## src/rtl/cpu_pkg.sv

```systemverilog
// Shared CPU definitions: default widths/vectors, PC FSM states and redirect priorities.
package cpu_pkg;

   localparam int unsigned XLEN_DEF      = 32;
   localparam logic [31:0] RESET_VEC_DEF = 32'h0000_0000;
   localparam logic [31:0] TRAP_VEC_DEF  = 32'h0000_001C;

   typedef enum logic [1:0] {
      StBoot = 2'd0,
      StRun  = 2'd1,
      StHalt = 2'd2
   } pc_state_t;

   // Encoded so that a numerically larger value has higher priority.
   typedef enum logic [1:0] {
      SrcNone = 2'd0,
      SrcBr   = 2'd1,
      SrcJmp  = 2'd2,
      SrcTrap = 2'd3
   } redir_src_t;

endpackage

```

## src/rtl/pc_gen_redirect_buf.sv

```systemverilog
// Pending-redirect register: holds a redirect that arrived while fetch could not
// advance, and arbitrates it against a newly arriving redirect by priority.
module pc_redirect_buf
   import cpu_pkg::*;
#(
   parameter int unsigned XLEN = XLEN_DEF
) (
   input  logic            clk,
   input  logic            rst,
   input  redir_src_t      new_src_i,
   input  logic [XLEN-1:0] new_tgt_i,
   input  logic            capture_i,  // store a winning new redirect
   input  logic            clear_i,    // pending consumed or superseded
   output redir_src_t      sel_src_o,
   output logic [XLEN-1:0] sel_tgt_o
);

   redir_src_t      pend_src_q, pend_src_d;
   logic [XLEN-1:0] pend_tgt_q, pend_tgt_d;
   logic            new_wins;

   // Arbitrate new vs pending; ties go to the newer redirect.
   always_comb begin
      new_wins   = (new_src_i != SrcNone) &&
                   ((pend_src_q == SrcNone) || (new_src_i >= pend_src_q));
      sel_src_o  = new_wins ? new_src_i : pend_src_q;
      sel_tgt_o  = new_wins ? new_tgt_i : pend_tgt_q;
      pend_src_d = pend_src_q;
      pend_tgt_d = pend_tgt_q;
      if (clear_i) begin
         pend_src_d = SrcNone;
      end else if (capture_i && new_wins) begin
         pend_src_d = new_src_i;
         pend_tgt_d = new_tgt_i;
      end
   end

   // Pending register; an in-flight redirect is dropped on reset.
   always_ff @(posedge clk or posedge rst) begin
      if (rst) begin
         pend_src_q <= SrcNone;
         pend_tgt_q <= '0;
      end else begin
         pend_src_q <= pend_src_d;
         pend_tgt_q <= pend_tgt_d;
      end
   end

endmodule

```

## src/rtl/pc_gen.sv

```systemverilog
// Program-counter generator: issues the fetch PC with a valid/ready handshake,
// applies prioritised redirects (trap > jump > branch), buffers redirects that
// arrive while fetch is blocked, and supports halt/resume.
// Optional macro PC_PERF_EN adds saturating fetch/redirect counters.
module pc_gen
   import cpu_pkg::*;
#(
   parameter int unsigned     XLEN      = XLEN_DEF,
   parameter logic [XLEN-1:0] RESET_VEC = RESET_VEC_DEF,
   parameter logic [XLEN-1:0] TRAP_VEC  = TRAP_VEC_DEF,
   parameter int unsigned     STEP      = 4
) (
   input  logic            clk,
   input  logic            rst,
   input  logic            stall_i,
   input  logic            fetch_ready_i,
   input  logic            br_taken_i,
   input  logic [XLEN-1:0] br_target_i,
   input  logic            jmp_i,
   input  logic [XLEN-1:0] jmp_target_i,
   input  logic            trap_i,
   input  logic            halt_i,
   input  logic            resume_i,
`ifdef PC_PERF_EN
   output logic [31:0]     fetch_cnt_o,
   output logic [31:0]     redirect_cnt_o,
`endif
   output logic [XLEN-1:0] pc_o,
   output logic [XLEN-1:0] pc_plus_o,
   output logic            fetch_valid_o,
   output logic            flush_o,
   output logic            misalign_o
);

   localparam logic [XLEN-1:0] LowMask  = XLEN'(STEP - 1);
   localparam logic [XLEN-1:0] StepInc  = XLEN'(STEP);

   pc_state_t       state_q, state_d;
   logic [XLEN-1:0] pc_q, pc_d;
   logic            flush_q, flush_d;
   logic            misalign_q, misalign_d;

   logic            adv;
   redir_src_t      new_src;
   logic [XLEN-1:0] new_tgt;
   redir_src_t      sel_src;
   logic [XLEN-1:0] sel_tgt;
   logic            buf_capture;
   logic            buf_clear;

   // Fixed-priority select among the incoming redirect requests.
   always_comb begin
      new_src = SrcNone;
      new_tgt = br_target_i;
      if (trap_i) begin
         new_src = SrcTrap;
         new_tgt = TRAP_VEC;
      end else if (jmp_i) begin
         new_src = SrcJmp;
         new_tgt = jmp_target_i;
      end else if (br_taken_i) begin
         new_src = SrcBr;
         new_tgt = br_target_i;
      end
   end

   assign adv         = (state_q == StRun) && fetch_ready_i && !stall_i;
   assign buf_capture = (state_q != StHalt) && !adv;
   // A trap out of HALT supersedes any older buffered redirect.
   assign buf_clear   = adv || ((state_q == StHalt) && trap_i);

   pc_redirect_buf #(
      .XLEN (XLEN)
   ) u_redirect_buf (
      .clk       (clk),
      .rst       (rst),
      .new_src_i (new_src),
      .new_tgt_i (new_tgt),
      .capture_i (buf_capture),
      .clear_i   (buf_clear),
      .sel_src_o (sel_src),
      .sel_tgt_o (sel_tgt)
   );

   // Next-state, next-PC and pulse generation.
   always_comb begin
      state_d    = state_q;
      pc_d       = pc_q;
      flush_d    = 1'b0;
      misalign_d = 1'b0;
      case (state_q)
         StBoot: begin
            state_d = StRun;
         end
         StRun: begin
            if (adv) begin
               if (sel_src != SrcNone) begin
                  pc_d       = sel_tgt & ~LowMask;
                  flush_d    = 1'b1;
                  misalign_d = |(sel_tgt & LowMask);
               end else begin
                  pc_d = pc_q + StepInc;
               end
            end
            if (halt_i) begin
               state_d = StHalt;
            end
         end
         StHalt: begin
            if (trap_i) begin
               state_d    = StRun;
               pc_d       = TRAP_VEC & ~LowMask;
               flush_d    = 1'b1;
               misalign_d = |(TRAP_VEC & LowMask);
            end else if (resume_i && !halt_i) begin
               state_d = StRun;
            end
         end
         default: begin
            state_d = StBoot;
         end
      endcase
   end

   // Architectural PC state and registered pulses.
   always_ff @(posedge clk or posedge rst) begin
      if (rst) begin
         state_q    <= StBoot;
         pc_q       <= RESET_VEC;
         flush_q    <= 1'b0;
         misalign_q <= 1'b0;
      end else begin
         state_q    <= state_d;
         pc_q       <= pc_d;
         flush_q    <= flush_d;
         misalign_q <= misalign_d;
      end
   end

   assign pc_o          = pc_q;
   assign pc_plus_o     = pc_q + StepInc;
   assign fetch_valid_o = (state_q == StRun);
   assign flush_o       = flush_q;
   assign misalign_o    = misalign_q;

`ifdef PC_PERF_EN
   logic [31:0] fetch_cnt_q;
   logic [31:0] redirect_cnt_q;

   // Saturating performance counters.
   always_ff @(posedge clk or posedge rst) begin
      if (rst) begin
         fetch_cnt_q    <= '0;
         redirect_cnt_q <= '0;
      end else begin
         if (adv && (fetch_cnt_q != 32'hFFFF_FFFF)) begin
            fetch_cnt_q <= fetch_cnt_q + 32'd1;
         end
         if (flush_q && (redirect_cnt_q != 32'hFFFF_FFFF)) begin
            redirect_cnt_q <= redirect_cnt_q + 32'd1;
         end
      end
   end

   assign fetch_cnt_o    = fetch_cnt_q;
   assign redirect_cnt_o = redirect_cnt_q;
`endif

endmodule

```

## config.mk

```make
export PLATFORM = ihp-sg13g2
export DESIGN_NAME = pc_gen
export DESIGN_NICKNAME = d
export VERILOG_FILES = /design/src/rtl/cpu_pkg.sv /design/src/rtl/pc_gen_redirect_buf.sv /design/src/rtl/pc_gen.sv
export SDC_FILE = /design/constraint.sdc
export NUM_CORES = 1
export LEC_CHECK = 0
export ABC_AREA = 1
export BUFFER_PORTS_ARGS = -buffer_cell sg13g2_buf_2
export CAP_MARGIN = 20
export CORE_MARGIN = 20
export CORE_UTILIZATION = 45
export DETAILED_ROUTE_END_ITERATION = 10
export PLACE_DENSITY = 0.71
export SLEW_MARGIN = 20
export SYNTH_ARGS = -nofsm -noshare
export SYNTH_HDL_FRONTEND = slang
export SYNTH_SLANG_ARGS = --single-unit
```

## constraint.sdc

```tcl
create_clock -name clk -period 4.8 [get_ports clk]
set_input_delay 0.72 -clock clk [delete_from_list [all_inputs] [get_ports clk]]
set_output_delay 0.72 -clock clk [all_outputs]
set_load 0.02 [all_outputs]
```

==> results.yml, run 1 <==
run_status:
  violations: "max-fanout violations"
  status: "complete, but fails checks"
routing:
  wl_metal3_mm: 8.67
  first_pass_iters: 4
  drc: 0
  viasPerCell: 5.80
  metal4WireLength_um: 489
  metal2_length_mm: 10.0
  vias: 4363
  wl_per_cell_um: 25.5
  wirelength_mm: 19.2
  antenna_left: 0
  drtIter0Drc: 250
sta:
  timing.final.ws_setup_ps: 1300
  maxSlewHeadroom: 0.789
  drv_slew: 0
  tightest_slew_ps: 529
  period_share: 0.729
  setup_viol: 0
  drv_fanout: 1
  max_freq_ghz: 0.286
  timing_hold_violations_final: 0
  rsz0062_at_grt: "false"
  period_needed_ps: 3500
  skew_ps: 7.47
  finalSetupTns_ps: 0
placed_design:
  dp_hpwl_mm: 15.8
  dp_cells: 723
  pre_cts_slack_ps: 1720
  numPortBuffers: 135
  gp_congestion: 0.530
power:
  powerDensity_nw_per_um2: 283
  irDropWorstVdd_uv: 4180
  total_power_w: 0.00269
  clkPwrFrac: 0.158
  comb_power_share: 0.376
  p_leak_nw: 467
  sequentialPowerShare: 0.466
  power.switching_w: 0.000928
  p_sw_frac: 0.345
  internal-power_w: 0.00176
clock_tree:
  cts_sinks: 68
  cts_resized: 0
  cts_buffers: 17
  tritoncts: "done"
  cts_setup_buffers: 0
  h-tree-depth: 4
  cts_hold_buf: 0
  clk_pin_slew_ps: 30
  clk_path_buf_depth: 2
  clk-insertion-delay-late_ps: 340
  clockRootBuffer: "buf_4"
synthesis:
  synth_top_area_share: 0.433
  yosys_register_bits: 68
  syn-cell-area_um2: 7700
  yosys.area.top_type: "dfrbpq_1"
  dominantRegCellSynth: "dfrbpq_1"
  ys_types: 29
  ys_warn_count: 1
  synthCells: 569
  synth-seq-area-share: 0.433
  avgSynthCellArea_um2: 13.5
  synthTopCellsByArea: "dfrbpq_1, a21oi_1, o21ai_1"
critical_path:
  critical_path_class: "reg2out"
  startpoint_type: "register"
  crit_fanout: 6
  crit_required_ps: 4080
  arrival_ps: 2780
  crit_path_end_kind: "primary output"
final_layout:
  n_antenna_cell: 0
  area.sequential_um2: 3330
  fillers: 955
  area_delta_synth_final_pct: 23.5
  multiInputGateArea_um2: 3630
  final_common_cell: "buf_2"
  drive_above_1_share: 0.223
  mostFrequentLayoutCells: "buf_2, inv_1, a21oi_1"
  stdcell_count: 752
  nets: 815
die:
  taps: 0
  die_area_um2: 29200
  coreArea_um2: 16300
  chipWidth_um: 171
  initial_utilization: 0.473
  rows: 33
  die_y_um: 171
  num_io_pins: 140
global_route:
  antenna_found_initial: 0
  grt_pass1_wl_mm: 29.4
  grt_max_degree: 17
  grt_pass1_vias: 4442
  grt_overflow: 0
  track_usage: 0.0901
flow_run:
  drv_cap: 0
worst_hold_path:
  hold_path.class: "reg2reg"
[critical path, stage by stage (launching register included)]
cell	delay (ps)
dfrbpq_1	260
nand2_2	90
nor3_2	100
nand4_1	230
nor3_2	140
nand4_1	210
nor3_2	150
nand3_1	200
nor3_2	150
nand3_1	290
nor3_2	270
nand3_1	150
and2_1	110
buf_2	90
[sequential cells by signal, indices dropped and copies added, names as in the netlist]
| signal | cells |
|---|---|
| pc_o | 30 |
| state_q | 2 |
| u_redirect_buf.pend_src_q | 2 |
| misalign_o | 1 |
| u_redirect_buf.pend_tgt_q | 32 |
| flush_o | 1 |
[cell usage after synthesis (all sizes together) (2+ instances only)]
cell	number
nand2b	27
nand4	6
nand2	71
xnor2	15
a22oi	21
mux2	13
dfrbpq	68
nor3	14
nor2	34
buf	40
a21oi	79
nand3	30
and2	3
o21ai	60
xor2	2
a21o	2
nor2b	3
inv	78
[cell families (layout without fill, tap and decap cells)]
logic type      after synthesis  in the layout  share of synthesized area
compound gates              162            162                      0.198
mux                          13             13                     0.0306
xor+xnor                     17             17                     0.0321
buf+inv                     118            298                     0.0943
simple gates                190            190                      0.211
flops                        68             68                      0.433
other cells                   1              4                   0.000943
[power by group through the flow]
| stage | logic [W] | registers, W | clock network (W) |
|---|---|---|---|
| 2_1_floorplan | 0.000570 | 0.00130 | 0 |
| 3_3_place_gp | 0.00100 | 0.00125 | 0 |
| 3_5_place_dp | 0.00101 | 0.00126 | 0 |
| 4_1_cts | 0.00102 | 0.00125 | 0.000432 |
| 5_1_grt | 0.00111 | 0.00127 | 0.000457 |
| 6_report | 0.00101 | 0.00125 | 0.000426 |
[per-stage QoR]
stage	instance area, um^2	util	hold WS [ps]
floorplan	7720	-	273
global placement	9050	0.556	288
detailed placement	9050	0.556	292
CTS	9510	0.584	304
global route	9510	0.584	325
finish	9510	0.584	301
[path summary, 6_finish.rpt]
kind	from	end	cells past startpoint	slack [ps]
setup / recovery	pc_o[2]$_DFFE_PP0P_	pc_plus_o[31]	13	1300
hold / removal	u_redirect_buf.pend_tgt_q[6]$_DFFE_PP0P_	u_redirect_buf.pend_tgt_q[6]$_DFFE_PP0P_	2	300
setup reg to reg	pc_o[2]$_DFFE_PP0P_	pc_o[31]$_DFFE_PP0P_	14	2240
hold reg to reg	u_redirect_buf.pend_tgt_q[6]$_DFFE_PP0P_	u_redirect_buf.pend_tgt_q[6]$_DFFE_PP0P_	2	300
max in group asynchronous	rst	pc_o[16]$_DFFE_PP0P_	6	3210
min in group asynchronous	rst	pc_o[5]$_DFFE_PP0P_	2	620
[final cells by class]
cell class | count | area share
multi-input cells | 382 | 0.382
flip-flops and latches | 68 | 0.350
repair buffers | 191 | 0.172
inverters | 78 | 0.0448
clock buffers | 17 | 0.0412
clock inverters | 12 | 0.00687
tie cells | 4 | 0.00305
[per-layer routing]
layer | track usage | up-vias | share of wire
Metal1 | - | 2276 | -
Metal2 | 0.227 | 1993 | 0.52
Metal3 | 0.143 | 92 | 0.45
Metal4 | 0 | 2 | 0.025
Metal5 | 0 | - | 0.00052
Note: power is estimated with default switching activity, not from simulation.
==> run 2: changes to the inputs <==
--- a/config.mk
+++ b/config.mk
@@ -5,13 +5,13 @@
 export SDC_FILE = /design/constraint.sdc
 export NUM_CORES = 1
 export LEC_CHECK = 0
-export ABC_AREA = 1
+export ABC_AREA = 0
 export BUFFER_PORTS_ARGS = -buffer_cell sg13g2_buf_2
 export CAP_MARGIN = 20
 export CORE_MARGIN = 20
 export CORE_UTILIZATION = 45
 export DETAILED_ROUTE_END_ITERATION = 10
-export PLACE_DENSITY = 0.71
+export PLACE_DENSITY = 0.69
 export SLEW_MARGIN = 20
 export SYNTH_ARGS = -nofsm -noshare
 export SYNTH_HDL_FRONTEND = slang
==> constraint.sdc (replaced) <==
create_clock -name clk -period 3.3 [get_ports clk]
set_input_delay 0.495 -clock clk [delete_from_list [all_inputs] [get_ports clk]]
set_output_delay 0.495 -clock clk [all_outputs]
set_load 0.02 [all_outputs]
==> run 2 against run 1 <==
Against the previous run: the run still ends with max-fanout violations unresolved; wire length increased by 15%; worst hold slack lost 7.0 ps; sequential share of layout area decreased by 4.0 points; register-to-register slack worse by 940 ps; synthesized cell count grew 4.7%; via count increased by 12%.
==> results.yml, run 2 <==
routing:
  metal4WireLength_um: 859
  viasPerCell: 6.42
  wl_per_cell_um: 29.2
  antenna_left: 0
  wl_metal3_mm: 10.7
  drc: 0
  metal2_length_mm: 10.5
  drtIter0Drc: 311
  wirelength_mm: 22.1
  vias: 4865
  first_pass_iters: 4
clock_tree:
  cts_buffers: 17
  tritoncts: "done"
  clk-insertion-delay-late_ps: 300
  h-tree-depth: 4
  cts_resized: 0
  clockRootBuffer: "buf_8"
  cts_sinks: 68
  clk_pin_slew_ps: 30
  cts_hold_buf: 0
  clk_path_buf_depth: 2
  cts_setup_buffers: 0
sta:
  skew_ps: 13.7
  period_share: 0.780
  max_freq_ghz: 0.388
  period_needed_ps: 2580
  setup_viol: 0
  drv_fanout: 1
  tightest_slew_ps: 466
  rsz0062_at_grt: "false"
  timing_hold_violations_final: 0
  finalSetupTns_ps: 0
  maxSlewHeadroom: 0.814
  drv_slew: 0
global_route:
  use_metal4: 0
  grt_pass1_wl_mm: 34.0
  grt_pass1_vias: 4964
  grt_overflow: 0
  grtUsagemetal3: 0.152
  track_usage: 0.0901
  antenna_found_initial: 0
  use_metal2: 0.215
  grt_max_degree: 17
  busiest_layer: "Metal2"
final_layout:
  drive_above_1_share: 0.206
  mostFrequentLayoutCells: "buf_2, dfrbpq_1, a21oi_1"
  nets: 821
  top_register: "u_redirect_buf.pend_tgt_q"
  n_antenna_cell: 0
  largest_reg_flops: 32
  fin_area_um2: 10700
  area_delta_synth_final_pct: 19.7
  stdcell_count: 758
  final_common_cell: "buf_2"
  fillers: 1081
critical_path:
  critPathMaxStageDelay_ps: 440
  cp_common_cell: "nand4_1"
  critPathBufInv: 2
  crit_fanout: 8
  critical_path_class: "reg2out"
  crit_chain: "nand4_1, nor4_2, buf_1, nand4_1, xnor2_1, buf_2"
  arrival_ps: 2080
  crit_required_ps: 2800
  crit_path_top_delay_cell: "nand4_1"
  startpoint_type: "register"
  crit_path_end_kind: "primary output"
  cp_top_family: "simple AND/OR/NAND/NOR gates"
synthesis:
  dominantRegCellSynth: "dfrbpq_1"
  synthTopCellsByArea: "dfrbpq_1, mux2_1, a21oi_1"
  synthCells: 596
  ys_types: 32
  yosys.area.top_type: "dfrbpq_1"
  avgSynthCellArea_um2: 15.0
  yosys-top-cells-count: "dfrbpq_1, a21oi_1, nand2_1"
  synth-seq-area-share: 0.372
  yosys_register_bits: 68
  ys_warn_count: 1
  syn-cell-area_um2: 8960
  yosysMostFrequentCell: "dfrbpq_1"
  synth_top_area_share: 0.372
die:
  die_area_um2: 32800
  coreArea_um2: 19100
  rows: 36
  num_io_pins: 140
  taps: 0
  chipWidth_um: 181
  initial_utilization: 0.468
  die_y_um: 181
power:
  irDropWorstVdd_uv: 6080
  total_power_w: 0.00415
  powerDensity_nw_per_um2: 387
  p_leak_nw: 592
placed_design:
  dp_hpwl_mm: 17.8
  numPortBuffers: 135
  dp_cells: 729
  gp_congestion: 0.573
  placed_area_um2: 9910
worst_hold_path:
  hold_path.class: "reg2reg"
flow_run:
  drv_cap: 0
run_status:
  violations: "max-fanout violations"
  status: "complete, but fails checks"
==> run 2: power breakdown <==
part           switching [W]  total [W]  internal [W]
sequential          0.000229    0.00180       0.00157
combinational       0.000738    0.00131      0.000570
clock               0.000307    0.00104      0.000735
total                0.00127    0.00415       0.00288
==> run 2: cell families after synthesis <==
family,count (synthesis),share of synthesized area
multiplexers,52,0.105
XOR/XNOR,29,0.0470
AND/OR/NAND/NOR,233,0.242
buffers and inverters,80,0.0902
AO/OA/AOI/OAI,133,0.143
flip-flops,68,0.372
other,1,0.000810
==> run 2: through the flow <==
step / worst slack, ps / util / hold WS (ps)
final: 725 / 0.560 / 294
after global routing: 600 / 0.560 / 317
after detailed placement: 937 / 0.518 / 282
after global placement: 1070 / 0.518 / 282
after floorplan: 1410 / - / 264
after CTS: 740 / 0.560 / 290
==> run 2: worst paths after layout <==
path,from,end,slack [ps],cells past startpoint
min,u_redirect_buf.pend_tgt_q[3]$_DFFE_PP0P_,u_redirect_buf.pend_tgt_q[3]$_DFFE_PP0P_,290,2
min in group asynchronous,rst,u_redirect_buf.pend_tgt_q[16]$_DFFE_PP0P_,610,2
max reg2reg,pc_o[3]$_DFFE_PP0P_,pc_o[27]$_DFFE_PP0P_,1300,6
max,pc_o[3]$_DFFE_PP0P_,pc_plus_o[31],720,6
max in group asynchronous,rst,pc_o[4]$_DFFE_PP0P_,1860,5
min reg2reg,u_redirect_buf.pend_tgt_q[3]$_DFFE_PP0P_,u_redirect_buf.pend_tgt_q[3]$_DFFE_PP0P_,290,2
==> run 2: worst min-delay path: stages, from the launching register on <==
cell and delay (ps):
dfrbpq_1 180, nand2_1 40, o21ai_1 40
==> run 2: area by class of cell <==
class	instances	area, um^2	share of cell area
clock buffer	17	749	0.0699
timing repair buffer	192	1640	0.153
multi-input combinational	447	4810	0.449
clock inverter	12	65.3	0.00609
sequential	68	3330	0.311
inverter	18	98.0	0.00914
tie	4	29.0	0.00271
==> run 2: routing by layer <==
metal,up-vias,part of all wire
Metal5,-,0.00095
Metal3,136,0.48
Metal2,2287,0.48
Metal4,5,0.039
Metal1,2437,-
==> run 3: changes to the inputs <==
==> constraint.sdc (replaced) <==
create_clock -name clk -period 2.51 [get_ports clk]
set_input_delay 0.3765 -clock clk [delete_from_list [all_inputs] [get_ports clk]]
set_output_delay 0.3765 -clock clk [all_outputs]
set_load 0.02 [all_outputs]
==> run 3 against run 2 <==
Against the previous run: the flow still finishes with violations (max-fanout violations); first-iteration DRC count shrank 14%; global-route usage is essentially flat; sequential power grew 31%; worst hold slack lost 4.1 ps; largest power group unchanged; combinational power grew 34%.
==> results.yml, run 3 (synthesis gave the netlist of run 2 again) <==
clock_tree:
  clk_path_buf_depth: 2
  cts_resized: 0
  clockRootBuffer: "buf_8"
  cts_hold_buf: 0
  clk-insertion-delay-late_ps: 300
  cts_buffers: 17
  cts_setup_buffers: 0
  h-tree-depth: 4
  tritoncts: "done"
  cts_sinks: 68
  clk_pin_slew_ps: 30
critical_path:
  rrSetupSlack_ps: 830
  worst_r2r_path_depth: 6
  arrival_ps: 1840
  crit_chain: "nand4_1, buf_1, nor4_2, and4_1, xnor2_1, buf_2"
  r2r-end: "pc_o[29]$_DFFE_PP0P_"
  crit_path_end_kind: "primary output"
  critPathBufInv: 2
  startpoint_type: "register"
  r2r-start: "pc_o[3]$_DFFE_PP0P_"
  critical_path_class: "reg2out"
  crit_path_top_delay_cell: "nor4_2"
  cp_top_family: "simple AND/OR/NAND/NOR gates"
  critPathMaxStageDelay_ps: 310
  crit_required_ps: 2130
  crit_fanout: 8
sta:
  rsz0062_at_grt: "false"
  tightest_slew_ps: 417
  timing_hold_violations_final: 0
  skew_ps: 8.57
  timing.final.ws_setup_ps: 297
  drv_fanout: 1
  setup_viol: 0
  maxSlewHeadroom: 0.834
  max_freq_ghz: 0.452
  finalSetupTns_ps: 0
  period_share: 0.882
  period_needed_ps: 2210
  drv_slew: 0
  whs_ps: 290
placed_design:
  placed_area_um2: 9960
  numPortBuffers: 135
  gp_congestion: 0.579
  pre_cts_slack_ps: 613
  dp_hpwl_mm: 17.9
  dp_cells: 736
final_layout:
  final_common_cell: "buf_2"
  drive_above_1_share: 0.205
  fin_area_um2: 10800
  area_delta_synth_final_pct: 20.3
  mostFrequentLayoutCells: "buf_2, dfrbpq_1, a21oi_1"
  nets: 828
  fillers: 1094
  largest_reg_flops: 32
  n_antenna_cell: 0
  area.sequential_um2: 3330
  top_register: "u_redirect_buf.pend_tgt_q"
  multiInputGateArea_um2: 4810
  stdcell_count: 765
die:
  taps: 0
  die_y_um: 181
  num_io_pins: 140
  initial_utilization: 0.468
  rows: 36
  die_area_um2: 32800
  coreArea_um2: 19100
  chipWidth_um: 181
routing:
  first_pass_iters: 4
  wirelength_mm: 22.2
  drc: 0
  vias: 4843
  drtIter0Drc: 269
  viasPerCell: 6.33
  wl_per_cell_um: 29.0
  antenna_left: 0
worst_hold_path:
  hold_path.class: "reg2reg"
  hold_depth: 2
  whs_endpoint: "u_redirect_buf.pend_tgt_q[3]$_DFFE_PP0P_"
  min_from: "u_redirect_buf.pend_tgt_q[3]$_DFFE_PP0P_"
global_route:
  antenna_found_initial: 0
  grt_pass1_wl_mm: 33.6
  track_usage: 0.0898
  grt_pass1_vias: 4894
  grt_max_degree: 17
  grt_overflow: 0
run_status:
  status: "complete, but fails checks"
  violations: "max-fanout violations"
power:
  p_leak_nw: 586
  irDropWorstVdd_uv: 6690
  powerDensity_nw_per_um2: 508
flow_run:
  drv_cap: 0
## run 3: cell count changes in the layout (fill, tap and decap cells not counted), sizes merged
cell | previous run | this run
buf | 209 | 216
## run 3: layer usage
| metal | up-vias | routed length, um | GRT usage | share of wire |
|---|---|---|---|---|
| Metal4 | 2 | 723 | 0.00123 | 0.033 |
| Metal5 | - | 15 | 0 | 0.00068 |
| Metal1 | 2452 | - | - | - |
| Metal2 | 2243 | 11000 | 0.216 | 0.49 |
| Metal3 | 146 | 10500 | 0.149 | 0.47 |
## run 3: worst max path at each step
stage,cells past startpoint,endpoint,startpoint
2_1_floorplan,1,flush_o$_DFF_PP0_,rst
3_3_place_gp,6,pc_plus_o[27],pc_o[3]$_DFFE_PP0P_
3_5_place_dp,6,pc_plus_o[27],pc_o[3]$_DFFE_PP0P_
4_1_cts,6,pc_plus_o[27],pc_o[3]$_DFFE_PP0P_
5_1_grt,6,pc_plus_o[27],pc_o[3]$_DFFE_PP0P_
6_report,6,pc_plus_o[27],pc_o[3]$_DFFE_PP0P_
## run 3: report_power, final
group	switching (W)	internal (W)
combinational	0.000994	0.000757
sequential	0.000289	0.00207
clock	0.000396	0.000967
## run 3: stage by stage
stage	utilization	total power, W
after global routing	0.563	0.00572
after CTS	0.563	0.00549
after floorplan	-	0.00356
after detailed placement	0.520	0.00411
final	0.563	0.00547
after global placement	0.520	0.00408
## run 3: final cells by class
type,instances,area share
clock inverters,12,0.00606
repair buffers,199,0.157
tie cells,4,0.00269
clock buffers,17,0.0696
inverters,18,0.00909
flip-flops and latches,68,0.309
multi-input cells,447,0.446
## run 3: tightest hold or removal path, stage by stage (launching register included)
cell and delay, ps:
dfrbpq_1 180, nand2_1 40, o21ai_1 40
